--- src/rtl/ctrl_pkg.sv ---
// Shared types and constants for the multi-cycle RISC-V control unit:
// FSM state encoding, decoded opcodes and ALU operation selects.
package ctrl_pkg;

    typedef enum logic [3:0] {
        FETCH    = 4'd0,
        DECODE   = 4'd1,
        EXEC_R   = 4'd2,
        EXEC_I   = 4'd3,
        MEM_ADDR = 4'd4,
        MEM_RD   = 4'd5,
        MEM_WR   = 4'd6,
        WB_ALU   = 4'd7,
        WB_MEM   = 4'd8,
        TRAP     = 4'd9,
        ERROR    = 4'd10
    } state_t;

    localparam logic [6:0] OP_R     = 7'b0110011;
    localparam logic [6:0] OP_I     = 7'b0010011;
    localparam logic [6:0] OP_LOAD  = 7'b0000011;
    localparam logic [6:0] OP_STORE = 7'b0100011;

    localparam logic [1:0] ALUOP_ADD   = 2'b00;
    localparam logic [1:0] ALUOP_STORE = 2'b01;
    localparam logic [1:0] ALUOP_FUNCT = 2'b10;

    // States in which the controller waits on the data memory handshake.
    function automatic logic is_mem_state(input state_t s);
        return (s == MEM_RD) || (s == MEM_WR);
    endfunction

endpackage

--- src/rtl/ctrl_timeout_cnt.sv ---
// Memory-wait timeout counter: held clear outside the memory states,
// counts wait cycles, saturates at LIMIT and flags the cycle on which the
// limit would be reached without a ready. LIMIT = 0 disables expiry.
module ctrl_timeout_cnt #(
    parameter int LIMIT = 16,
    parameter int W     = 5
) (
    input  logic clk,
    input  logic reset,
    input  logic i_clr,
    input  logic i_inc,
    output logic o_expired
);

    localparam logic [W-1:0] LIM_W    = W'(LIMIT);
    localparam logic [W-1:0] LIM_M1_W = W'(LIMIT - 1);

    logic [W-1:0] r_cnt;

    // Clear / saturating increment of the wait-cycle count.
    always_ff @(posedge clk) begin
        if (reset || i_clr) begin
            r_cnt <= '0;
        end else if (i_inc && (r_cnt != LIM_W)) begin
            r_cnt <= r_cnt + W'(1);
        end
    end

    generate
        if (LIMIT == 0) begin : g_no_timeout
            assign o_expired = 1'b0;
        end else begin : g_timeout
            // This wait cycle is the LIMIT-th one without a ready.
            assign o_expired = i_inc && (r_cnt >= LIM_M1_W);
        end
    endgenerate

endmodule

--- src/rtl/multicycle_controller.sv ---
// Multi-cycle control FSM for the RISC-V datapath (R-type, I-type ALU, lw,
// sw; everything else traps). Fetch/memory ready handshakes, memory
// timeout with sticky error state.
// Optional: define MULTICYCLE_CTRL_PERF_EN to add cycle_cnt / instr_cnt.
module multicycle_controller
    import ctrl_pkg::*;
#(
    parameter int MEM_TIMEOUT = 16
) (
    input  logic        clk,
    input  logic        reset,
    input  logic [6:0]  Opcode,
    input  logic        instr_valid,
    input  logic        mem_ready,
    output logic        PCWrite,
    output logic        IRWrite,
    output logic        ALUSrc,
    output logic        MemtoReg,
    output logic        RegWrite,
    output logic        MemRead,
    output logic        MemWrite,
    output logic [1:0]  ALUOp,
    output logic        illegal_op,
    output logic        mem_err,
    output logic [3:0]  state_o
`ifdef MULTICYCLE_CTRL_PERF_EN
    ,
    output logic [31:0] cycle_cnt,
    output logic [31:0] instr_cnt
`endif
);

    localparam int TO_W = (MEM_TIMEOUT < 1) ? 1 : $clog2(MEM_TIMEOUT + 1);

    state_t     r_state;
    state_t     w_next;
    logic [6:0] r_opcode;
    logic       w_in_mem;
    logic       w_expired;

    assign w_in_mem = is_mem_state(r_state);
    assign state_o  = r_state;

    ctrl_timeout_cnt #(
        .LIMIT (MEM_TIMEOUT),
        .W     (TO_W)
    ) u_timeout (
        .clk       (clk),
        .reset     (reset),
        .i_clr     (~w_in_mem),
        .i_inc     (w_in_mem & ~mem_ready),
        .o_expired (w_expired)
    );

    // State register.
    always_ff @(posedge clk) begin
        if (reset) begin
            r_state <= FETCH;
        end else begin
            r_state <= w_next;
        end
    end

    // Opcode is captured only in DECODE; later changes on the input are ignored.
    always_ff @(posedge clk) begin
        if (reset) begin
            r_opcode <= '0;
        end else if (r_state == DECODE) begin
            r_opcode <= Opcode;
        end
    end

    // Next-state and control decode from registered state and opcode.
    always_comb begin
        w_next     = r_state;
        PCWrite    = 1'b0;
        IRWrite    = 1'b0;
        ALUSrc     = 1'b0;
        MemtoReg   = 1'b0;
        RegWrite   = 1'b0;
        MemRead    = 1'b0;
        MemWrite   = 1'b0;
        ALUOp      = ALUOP_ADD;
        illegal_op = 1'b0;
        mem_err    = 1'b0;
        case (r_state)
            FETCH: begin
                IRWrite = instr_valid;
                if (instr_valid) w_next = DECODE;
            end
            DECODE: begin
                case (Opcode)
                    OP_R:              w_next = EXEC_R;
                    OP_I:              w_next = EXEC_I;
                    OP_LOAD, OP_STORE: w_next = MEM_ADDR;
                    default:           w_next = TRAP;
                endcase
            end
            EXEC_R: begin
                ALUOp  = ALUOP_FUNCT;
                w_next = WB_ALU;
            end
            EXEC_I: begin
                ALUSrc = 1'b1;
                ALUOp  = ALUOP_FUNCT;
                w_next = WB_ALU;
            end
            MEM_ADDR: begin
                ALUSrc = 1'b1;
                ALUOp  = (r_opcode == OP_STORE) ? ALUOP_STORE : ALUOP_ADD;
                w_next = (r_opcode == OP_STORE) ? MEM_WR : MEM_RD;
            end
            MEM_RD: begin
                ALUSrc  = 1'b1;
                MemRead = 1'b1;
                // A ready on the limit cycle still completes the access.
                if (mem_ready)      w_next = WB_MEM;
                else if (w_expired) w_next = ERROR;
            end
            MEM_WR: begin
                ALUSrc   = 1'b1;
                MemWrite = 1'b1;
                PCWrite  = mem_ready;
                if (mem_ready)      w_next = FETCH;
                else if (w_expired) w_next = ERROR;
            end
            WB_ALU: begin
                RegWrite = 1'b1;
                PCWrite  = 1'b1;
                w_next   = FETCH;
            end
            WB_MEM: begin
                RegWrite = 1'b1;
                MemtoReg = 1'b1;
                PCWrite  = 1'b1;
                w_next   = FETCH;
            end
            TRAP:    illegal_op = 1'b1;
            ERROR:   mem_err    = 1'b1;
            default: w_next     = FETCH;
        endcase
    end

`ifdef MULTICYCLE_CTRL_PERF_EN
    logic [31:0] r_cycle_cnt;
    logic [31:0] r_instr_cnt;

    // Free-running cycle and retired-instruction counters, wrapping at 2^32.
    always_ff @(posedge clk) begin
        if (reset) begin
            r_cycle_cnt <= '0;
            r_instr_cnt <= '0;
        end else begin
            r_cycle_cnt <= r_cycle_cnt + 32'd1;
            if (PCWrite) r_instr_cnt <= r_instr_cnt + 32'd1;
        end
    end

    assign cycle_cnt = r_cycle_cnt;
    assign instr_cnt = r_instr_cnt;
`endif

endmodule
--- config.mk ---
export PLATFORM = ihp-sg13g2
export DESIGN_NAME = multicycle_controller
export DESIGN_NICKNAME = d
export VERILOG_FILES = /design/src/rtl/ctrl_pkg.sv /design/src/rtl/ctrl_timeout_cnt.sv /design/src/rtl/multicycle_controller.sv
export SDC_FILE = /design/constraint.sdc
export NUM_CORES = 1
export LEC_CHECK = 0
export BUFFER_PORTS_ARGS = -buffer_cell sg13g2_buf_4
export CAP_MARGIN = 0
export CORE_AREA = 18 18 100 103
export DETAILED_ROUTE_END_ITERATION = 10
export DIE_AREA = 0 0 118 121
export PLACE_DENSITY = 0.48
export SLEW_MARGIN = 30
export SYNTH_ARGS = -nofsm -noshare
export SYNTH_HDL_FRONTEND = slang
export SYNTH_SLANG_ARGS = --single-unit
--- constraint.sdc ---
create_clock -name clk -period 1.3 [get_ports clk]
set_input_delay 0.065 -clock clk [delete_from_list [all_inputs] [get_ports clk]]
set_output_delay 0.065 -clock clk [all_outputs]
set_load 0.01 [all_outputs]
==> results.txt, run 1 <==
* Post-synthesis cell count: 138
- Area occupied by registers: 784 sq um
- Terminating pin of the worst hold path: r_opcode[3]$_SDFFE_PP0P_
- Synth Flop Type: sg13g2_dfrbpq_1
* Antenna cell count: 0
- Count of pins on the block boundary: 26
- The analysis attributes to cell leakage a power of 275 nW.
- Summed over all layers, the global routing overflow is 0.
- Final period demand of the worst path: 1.17 ns
- The number of antenna violations at the first check in global routing is 0.
- The floorplan step set the die width to 118 um.
* Cell Chain, Critical Path: buf_1 -> buf_2 -> nor2_2 -> nand3_1 -> o21ai_1 -> buf_4
- Input and output buffers added on the ports amount to 25.
- In this run the power density over the cells is around 740 nW/um^2.
- Clock Latency Late Sink: roughly 0.19 ns
- Number of cells traversed by the worst register-to-register path: 7
- Reg-to-reg critical path startpoint: state_o[1]$_SDFFE_PP0P_
- Dividing the detail-routed wire length by the instance count gives 23.1 um.
- Syn Area/Cell: 14.0 sq um
* Count of yosys warnings during synthesis: 1
- DR DRC count: 0
- Entering global routing, the biggest net connects 9 pins.
* Bufs on Longest Clock Path: 2
- Timing would allow up to 0.852 GHz.
- The worst hold path passes through 2 cells.
- From synthesis to final layout, the design area changed by 27.6%.
- Headroom to the max-slew limit came out at 91.6%.
- Routability-driven placement finished with a final weighted congestion of 0.503.
- Total count of max-transition violations in the final report: 0
- Summed over all nets, the half-perimeter wirelength after detailed placement is about 3400 um.
* Sequential element share of the synthesized area: 40.6%
* Tap cells: 0
- Placed Cells: 180
- Crit path max fanout: 7
* Fraction of final layout cells with drive strength greater than 1: 20.9%
- For this design, the sink count on the clock tree is 16.
- Cell types with the largest area share after synthesis: sg13g2_dfrbpq_1, sg13g2_nand2_1, sg13g2_nor2_1, sg13g2_a21oi_1, sg13g2_nor3_1
* Vias in the first global route: 1084
- Max-Cap Viols: 0
* Std-Cell Rows: 22
- The max-fanout violation count came to 0.
- Setup slack, reg-to-reg: 0.14 ns
* Largest incremental delay on the critical path: approximately 0.20 ns
* Vias post-DR: ~1100
- Post-synthesis cell type count: 30
* Worst Tran Pin Value: approximately 0.21 ns
- In the final layout, the multi-input gates occupy 1000 sq um.
- Setup repair after global routing left no endpoint under its margin.
- Number of buffers added by the clock tree synthesis step: 5
* Min-delay src: reset
- Hold is met by between 0.02 and 0.03 ns.
- The region available for standard cell placement spans 6790 sq um.
- The flow ran to the end, and the final reports show no timing, DRC or antenna violations.
- Non-filler instance count after layout: 187
- In the routed layout, each cell is associated on average with a via count of between 5 and 6.
* Critical path data required time: about 1.2 ns
- FILL cells: 476
- Clock root buffer: sg13g2_buf_4
- Before antenna repair, the detailed router went through 4 iterations.
- Synthesized cell area: 1930 sq um
- Sum Neg Setup Slack: 0 ns
- Flip-flop and latch count after synthesis: 16
- The die covers 14300 sq um.
- Top-area cell type share of the netlist area: approximately 41%
- Sum of routed wire length over all layers: between 4000 and 5000 um
* Vertical extent of the die: 121 um
* Cell type contributing the most total cell area after synthesis: sg13g2_dfrbpq_1
- Clk slew on worst S/H paths: 0.04 ns
- Capture instance of the worst register-to-register path: state_o[2]$_SDFFE_PP0P_
- Total track usage: 4.37%
* Starting DRT DRC Count: 34
- The clock tree synthesis step divided the H-tree into 2 levels.
- The worst setup path is captured at an output pin.
* Total of endpoints with negative setup slack in the final report: 0
* Antenna violation net count after detailed routing: 0
- On the critical path, the stage with the largest delay is an instance of sg13g2_dfrbpq_1.
- STA classifies the critical path startpoint as a flip-flop.
- The critical path is of the reg -> out type.
* Initial cell density of the core: 28.5%
- Wire length of the first global-routing pass: ~6600 um
* IR Drop Worst-Case VDD: 6.93 mV
- Number of nets in the layout: 200
* TritonCTS clock tree: built
* Min-Delay Path Class: in -> reg
- Worst Skew: 0.00527 ns
- Final period util: 90.3%
* Final number of hold-violating endpoints: 0
- STA puts the critical path data arrival time at 1.11 ns.
[registers in the layout, summed over array words and instances (netlist names)]
name,count
u_timeout.r_cnt,5
state_o,4
r_opcode,7
[cell usage in the layout (no fill, tap or decap)]
master / synthesis / final
sg13g2_nand3b_1: 2 / 2
sg13g2_a21oi_1: 12 / 12
sg13g2_xor2_1: 3 / 3
sg13g2_or2_2: 1 / 1
sg13g2_inv_2: 1 / 1
sg13g2_nor3_1: 8 / 8
sg13g2_nor2_1: 15 / 14
sg13g2_inv_1: 8 / 8
sg13g2_nand2b_2: 1 / 1
sg13g2_and2_1: 5 / 5
sg13g2_or3_1: 1 / 1
sg13g2_dfrbpq_1: 16 / 16
sg13g2_buf_2: 2 / 3
sg13g2_nor2b_1: 4 / 4
sg13g2_nor2b_2: 1 / 1
sg13g2_nand4_1: 3 / 3
sg13g2_nor2_2: 1 / 2
sg13g2_buf_1: 2 / 7
sg13g2_nand3_1: 5 / 5
sg13g2_and3_1: 2 / 2
sg13g2_a221oi_1: 4 / 4
sg13g2_xnor2_1: 3 / 3
sg13g2_buf_4: 1 / 30
sg13g2_nand2b_1: 2 / 2
sg13g2_tiehi: 1 / 16
sg13g2_nand2_1: 22 / 22
sg13g2_or4_1: 1 / 1
sg13g2_o21ai_1: 6 / 6
sg13g2_nor4_1: 4 / 4
[synth_stat cells, types with 4 or more instances]
master and number:
sg13g2_nand2_1 22, sg13g2_dfrbpq_1 16, sg13g2_nor2_1 15, sg13g2_a21oi_1 12
sg13g2_inv_1 8, sg13g2_nor3_1 8, sg13g2_o21ai_1 6, sg13g2_and2_1 5
sg13g2_nand3_1 5, sg13g2_a221oi_1 4, sg13g2_nor2b_1 4, sg13g2_nor4_1 4
[critical path: cells and delay by family, from the launching register on]
family / cells / cell delay [ns]
buffers and inverters: 3 / 0.40
and+or+nand+nor: 2 / 0.23
DFF: 1 / 0.20
AOI/OAI and AO/OA: 1 / 0.09
[where the power goes]
group | internal (mW) | switching [mW]
sequential | 0.796 | 0.0614
clock | 0.141 | 0.119
combinational | 0.325 | 0.390
[final cells by class]
cell class,count,area share (%)
flip-flops and latches,16,31.8
tie cells,16,4.71
inverters,9,2.06
clock buffers,5,2.94
repair buffers,35,17.9
multi-input cells,106,40.6
[through the flow]
| stage | utilization [%] | cell area, sq um | worst slack [ns] | power [mW] |
|---|---|---|---|---|
| final | 36.3 | 2470 | 0.126 | 1.83 |
| after global routing | 36.3 | 2470 | 0.00703 | 1.95 |
| after CTS | 36.0 | 2440 | 0.0496 | 1.82 |
| after detailed placement | 34.9 | 2370 | 0.116 | 1.55 |
| after global placement | 34.9 | 2370 | 0.0985 | 1.55 |
| after floorplan | - | 2040 | 0.312 | 1.33 |
[worst max path at each step]
| stage | start | to | slack [ns] | depth (start not counted) |
|---|---|---|---|---|
| global route | state_o[1]$_SDFFE_PP0P_ | ALUOp[0] | 0.007 | 5 |
| finish | state_o[2]$_SDFFE_PP0P_ | PCWrite | 0.13 | 6 |
| detailed placement | state_o[1]$_SDFFE_PP0P_ | state_o[1]$_SDFFE_PP0P_ | 0.12 | 5 |
| CTS | state_o[2]$_SDFFE_PP0P_ | PCWrite | 0.05 | 6 |
| floorplan | state_o[0]$_SDFFE_PP0P_ | state_o[1]$_SDFFE_PP0P_ | 0.31 | 6 |
| global placement | state_o[1]$_SDFFE_PP0P_ | state_o[1]$_SDFFE_PP0P_ | 0.1 | 5 |
[cells by family after synthesis]
group | Yosys count | synth area share [%]
xor+xnor | 6 | 4.51
flops | 16 | 40.6
buf+inv | 15 | 7.42
simple gates | 78 | 35.7
compound gates | 22 | 11.5
other cells | 1 | 0.376
[per-layer routing]
layer	GRT usage [%]	routed length [um]	vias to the layer above
Metal1	-	-	564
Metal2	10.7	2120	492
Metal4	0	140	0
Metal3	7.26	2050	36
Metal5	0	0	-
[timing repair]
action | CTS | global route
endpoints found under the setup margin | 0 | 4
gates resized for setup | 0 | 2
setup buffers | 0 | 2
hold buffers | 0 | 0
(Power assumes the default switching activity.)
==> inputs of run 2 (changes only) <==
CORE_AREA = 18 18 81 84   (was 18 18 100 103)
DIE_AREA = 0 0 99 102   (was 0 0 118 121)
PLACE_DENSITY = 0.74   (was 0.48)
==> run 2 against run 1 <==
Effect of this change:
- count of clock-buffer cells in the layout unchanged
- via count increased by 0.27%
- register-to-register slack got worse by 0.02 ns
- cell count decreased by 1.1%
- sequential share of layout area increased by 0.57 points
- global-route usage increased by 1.6 points
- total power decreased by 5.5%
- critical path type is now reg -> reg
- largest cell class unchanged
==> results.txt, run 2 (synthesized netlist as in run 1, its figures left out) <==
* Startpoint types: flip-flop
* Total of endpoints with negative setup slack in the final report: 0
- The clock passes through at most 2 buffers.
- Entering global routing, the biggest net connects 9 pins.
- The routed design uses around 1800 um of Metal3 wire.
* Wire length of the first global-routing pass: 6540 um
- Number of antenna violations at the first check in global routing: 0
- Of all nets on the critical path, the largest fanout is 7.
* Min-delay src: reset
* DR DRC count: 0
- Critical path data required time: 1.34 ns
* Sum of routed wire length over all layers: 3970 um
* Clock Latency Late Sink: 0.18 ns
- IR Drop Worst-Case VDD: slightly below 4 mV
* Setup repair after global routing missed its margin: false
- Cts-stage hold buffer count: 0
* Vias post-DR: 1095
* Vias in the first global route: between 1000 and 1500
- Congestion Overflow GR: 0
- HPWL Detailed: 3200 um
* Avg WL per Cell: 21.5 um
- The library cells used most frequently in the layout, excluding fill and tap cells, are sg13g2_buf_4, sg13g2_nand2_1, sg13g2_dfrbpq_1, sg13g2_tiehi, sg13g2_nor2_1.
* Total count of max-transition violations in the final report: 0
- Max FFs per register: 7
- Final number of hold-violating endpoints: 0
* Pre-CTS setup slack: 0.138 ns
- Number of I/O port buffers: 25
* Min-Delay Path Class: in -> reg
- The first routing iteration left 114 violations.
- The net count of the finished layout is 198.
* Count of pins on the block boundary: 26
- DRT Metal2 WL: roughly 1900 um
* Vertical extent of the die: 102 um
- Routability-driven placement finished with a final weighted congestion of 0.510.
- For this design the static power due to leakage is 106 nW.
- Most flop-heavy register: r_opcode
* Most common library cell in the layout ignoring fill and taps: sg13g2_buf_4
- Worst Skew: 0.0101 ns
- Antenna violation net count after detailed routing: 0
- The clock net in this run drives a total of 16 sinks.
* Metal4 Routed Length: 248 um
* Relative slew margins: 89.3%
- The clock tree synthesis step divided the H-tree into 2 levels.
- Std-Cell Rows: 17
- Dividing the detail-routed via count by the number of cells gives between 5 and 6.
- Kind of critical path: reg -> reg
- Fraction of final layout cells with drive strength greater than 1: around a fifth
- Reg-to-reg critical path startpoint: state_o[0]$_SDFFE_PP0P_
- Core Util, Final: between 60% and 70%
* Relative area change from synthesis to final layout: 25.4%
- Final period demand of the worst path: 1.18 ns
- Number of buffers added by the clock tree synthesis step: 5
- Tap cells: 0
* Clock root buffer: sg13g2_buf_2
- Pins over their fanout limit: 0
* Arrival time at the worst endpoint: 1.22 ns
* Final period util: 90.5%
- Setup slack closes at about 0.12 ns.
- Setup crit end kind: flip-flop
- Power density of the placed cells: 715 nW/um^2
- Antenna cell count: 0
- Clock-pin slew was measured on the worst setup and hold paths at 0.05 ns.
* Area of the die: a little over 10000 sq um
* Number of iterations in the first detailed-routing pass: 4
- The tool flagged a number of max-cap violations equal to 0.
- Core area: 4010 sq um
- The flow ran to the end, and the final reports show no timing, DRC or antenna violations.
- Static timing analysis puts the maximum clock frequency at 0.850 GHz.
- The floorplan step set the die width to 99 um.
- Power comes to 1.73 mW.
- Tracing the worst setup path back leads to its startpoint at state_o[0]$_SDFFE_PP0P_.
- The initial utilization of the core area, before any placement, comes to 48.2%.
* Sum Neg Setup Slack: 0 ns
* TritonCTS clock tree: built
- Across every metal layer, demand over resource in global routing totals 5.97%.
* Worst Tran Pin Value: approximately 0.27 ns
[run 2: changes by cell type in the layout (fill, tap and decap cells not counted), sizes merged]
| cell | previous run | this run |
|---|---|---|
| buf | 40 | 38 |
[run 2: what timing repair did]
item | 4_1_cts | 5_1_grt
endpoints found under the setup margin | 0 | 3
setup buffers | 0 | 1
resized for setup | 0 | 2
[run 2: path summary, 6_finish.rpt]
check,to,depth (start not counted),slack [ns]
worst max register to register,state_o[1]$_SDFFE_PP0P_,7,0.12
worst min register to register,r_opcode[2]$_SDFFE_PP0P_,2,0.30
worst max-delay path,state_o[1]$_SDFFE_PP0P_,7,0.12
worst min-delay path,r_opcode[2]$_SDFFE_PP0P_,2,0.03
[run 2: metrics by stage]
step / hold WS [ns] / cells / cell area [sq um]
finish: 0.0332 / 185 / 2420
global route: 0.00785 / 185 / 2420
CTS: 0.0223 / 184 / 2410
detailed placement: 0.221 / 179 / 2360
global placement: 0.221 / 179 / 2360
floorplan: 0.171 / 153 / 2040
[run 2: worst max-delay path: stages, from the launching register on]
cell and delay, ns:
sg13g2_dfrbpq_1 0.25, sg13g2_buf_1 0.13, sg13g2_nor2_2 0.12, sg13g2_nand2b_2 0.08, sg13g2_a221oi_1 0.15, sg13g2_buf_2 0.13, sg13g2_nor2_1 0.05, sg13g2_a221oi_1 0.13
[run 2: cell type report]
class,instances,area (sq um)
timing repair buffer,33,425
clock buffer,5,45.4
inverter,9,50.8
sequential,16,784
tie,16,116
multi-input combinational,106,1000
fill,248,1590
[run 2: metal layers]
layer,part of all wire [%],GRT usage [%],up-vias
Metal1,-,-,560
Metal4,6.2,0.376,0
Metal5,0,0,-
Metal2,48,14.7,500
Metal3,45,9.33,35
[run 2: where the power goes]
part / internal, mW / switching (mW) / total [mW]
Combinational: 0.314 / 0.379 / 0.693
Sequential: 0.794 / 0.0645 / 0.858
Clock: 0.0760 / 0.104 / 0.180
Total: 1.18 / 0.547 / 1.73
==> inputs of run 3 (changes only) <==
CORE_AREA = 24 24 95 98   (was 18 18 81 84)
DIE_AREA = 0 0 119 122   (was 0 0 99 102)
PLACE_DENSITY = 0.6   (was 0.74)
==> run 3 against run 2 <==
Effect of this change:
- first-iteration DRC count is 46% lower
- die area grew 44%
- global-route usage down 1.7 points
- cell count up 0.54%
- via count is 0.18% lower
- clock skew is 0.0076 ns lower
- count of clock-buffer cells in the layout stayed put
- largest cell class unchanged
- largest power group unchanged
==> results.txt, run 3 (synthesized netlist as in run 1, its figures left out) <==
* Status: finished clean
* Number of nets in the layout: 199
* Final number of hold-violating endpoints: 0
- Most common library cell in the layout ignoring fill and taps: sg13g2_buf_4
- The clock drives 16 sinks.
- Std-Cell Rows: 18
* Highest Clock Rate: 0.829 GHz
- Wire length of the first global-routing pass: 6740 um
- Crit path max fanout: 6
- IR Drop Worst-Case VDD: 3.49 mV
- At the worst endpoint, the required time is between 1 and 1.5 ns.
- In this run, flip-flops and latches consume 47.4% of the power.
- Worst Tran Pin Value: 0.319 ns
- Antenna cell count: 0
- Placed Cells: roughly 180
* HPWL Detailed: 3540 um
- The number of slew-limit violations in the final report was 0.
- The worst register-to-register path has a depth of 6.
- Clock root buffer: sg13g2_buf_4
* Core Util, Final: about 51%
* Relative area change from synthesis to final layout: 27.0%
* Max-Cap Viols: 0
- Min-delay src: reset
- In this run the critical register-to-register path is launched from state_o[3]$_SDFFE_PP0P_.
* Sum Neg Setup Slack: 0 ns
- Combinational cells account for just under 40% of the total power.
* RePlAce Congestion: approximately 0.55
- The worst setup path is captured at an output pin.
- The flow inserted 0 tap cells.
* Final period demand of the worst path: 1.21 ns
* Capture instance of the worst register-to-register path: state_o[1]$_SDFFE_PP0P_
- The die covers ~15000 sq um.
* Vertical extent of the die: 122 um
* TritonCTS clock tree: built
* Clock Latency Late Sink: 0.18 ns
- The worst setup path is launched from a flip-flop.
* Vias post-DR: 1093
* Relative slew margins: 87.3%
- In the layout the commonest cells are sg13g2_buf_4, sg13g2_nand2_1, sg13g2_dfrbpq_1, sg13g2_tiehi, sg13g2_nor2_1.
- For this run, the slowest stage of the critical path takes roughly 0.23 ns.
- STA puts the critical path data arrival time at between 1 and 1.5 ns.
- Core area: approximately 4800 sq um
- In this run the count of I/O pins placed on the die edge is 26.
- The setup path with the least slack is of type reg -> out.
- Number of antenna violations at the first check in global routing: 0
- Congestion Overflow GR: 0
- Number of I/O port buffers: 25
* Initial cell density of the core: 40.2%
* Non-filler instance count after layout: 186
* Worst Skew: between 0.002 and 0.0025 ns
- Number of H-tree levels: 2
- The count of nets left with antenna violations once routing finished came out at 0.
- Largest delay share family, worst path: buffers and inverters
- For this run, the detailed router's first-pass iteration total came to 4.
- The worst hold path belongs to the class in -> reg.
* Starting DRT DRC Count: 62
- Bufs on Longest Clock Path: 2
- Clk slew on worst S/H paths: roughly 0.030 ns
- In this run the power spent charging and discharging nets is between 0.5 and 0.6 mW.
* Leakage Power: 157 nW
- Setup slack closes at 0.0931 ns.
- The signal on the critical path passes through buf_2 -> buf_1 -> nor2_2 -> nand3_1 -> o21ai_1 -> buf_4.
* Max FFs per register: 7
- In this run the post-CTS setup repair buffer count came out at 0.
* Pins over their fanout limit: 0
- Entering global routing, the biggest net connects 9 pins.
* Power density of the placed cells: 737 nW/um^2
- Total track usage: under 10%
- Final period util: 92.8%
* Number of buffers added by the clock tree synthesis step: 5
* Switching part of the total: a little under a third
- The setup check on the worst reg-to-reg path leaves a slack of 0.15 ns.
- Total of endpoints with negative setup slack in the final report: 0
- For this run, design rule violations remaining after detail routing come to 0.
- Before CTS, the worst setup slack after placement is 0.152 ns.
* Slowest cell on the critical path: sg13g2_dfrbpq_1
* Number of buffers and inverters on the critical path: 3
- Setup repair after global routing left no endpoint under its margin.
- Of the cells placed in the final design, the portion with a size suffix greater than 1 is 19.9%.
- Mean number of vias per cell: 5.88
- Dividing the detail-routed wire length by the instance count gives 23.2 um.
* Most flop-heavy register: r_opcode
- Sum of routed wire length over all layers: around 4300 um
* Internal portion of total power: between 1 and 1.5 mW
* Cts-stage hold buffer count: 0
* Terminating pin of the worst hold path: state_o[1]$_SDFFE_PP0P_
- From left edge to right edge, the die measures 119 um.
- The number of global-route vias before repair came to 1147.
- Part of the power in the clock network: 13.9%
* FILL cells: 293
- Along the worst hold path, the cell count comes to 2.
## run 3: how the worst max path moves through the flow
stage	start	slack, ns	end	depth (start not counted)
finish	state_o[1]$_SDFFE_PP0P_	0.09	RegWrite	6
global route	state_o[1]$_SDFFE_PP0P_	0.005	PCWrite	6
detailed placement	state_o[1]$_SDFFE_PP0P_	0.15	state_o[3]$_SDFFE_PP0P_	6
global placement	state_o[1]$_SDFFE_PP0P_	0.16	state_o[3]$_SDFFE_PP0P_	6
floorplan	state_o[0]$_SDFFE_PP0P_	0.31	state_o[1]$_SDFFE_PP0P_	6
CTS	state_o[1]$_SDFFE_PP0P_	0.02	PCWrite	6
## run 3: power groups by stage
stage          clock (mW)  combinational [mW]  sequential, mW
6_report            0.251               0.700           0.858
5_1_grt             0.285               0.773           0.869
4_1_cts             0.263               0.695           0.858
3_5_place_dp            0               0.690           0.865
3_3_place_gp            0               0.678           0.864
2_1_floorplan           0               0.482           0.851
## run 3: routing by layer
metal / part of all wire (%) / global-route usage (%) / wire length [um] / vias to the layer above
Metal5: 0.093 / 0 / 4 / -
Metal4: 2.7 / 0.168 / 118 / 2
Metal3: 49 / 7.16 / 2110 / 21
Metal2: 48 / 10.3 / 2080 / 509
Metal1: - / - / - / 561
## run 3: area by class of cell
| cell class | instances | area (sq um) | area share [%] |
|---|---|---|---|
| multi-input combinational | 106 | 1000 | 40.8 |
| timing repair buffer | 34 | 430 | 17.5 |
| tie | 16 | 116 | 4.73 |
| sequential | 16 | 784 | 31.9 |
| inverter | 9 | 50.8 | 2.07 |
| clock buffer | 5 | 72.6 | 2.96 |
## run 3: what timing repair did
item,4_1_cts,5_1_grt
resized for setup,0,2
hold endpoints to repair,0,0
setup endpoints to repair,0,4
## run 3: stage by stage
stage	power, mW	cell area [sq um]	hold WS [ns]
3_3_place_gp	1.54	2380	0.225
4_1_cts	1.82	2450	0.0272
3_5_place_dp	1.55	2380	0.223
6_report	1.81	2450	0.0349
5_1_grt	1.93	2450	0.0195
2_1_floorplan	1.33	2040	0.171
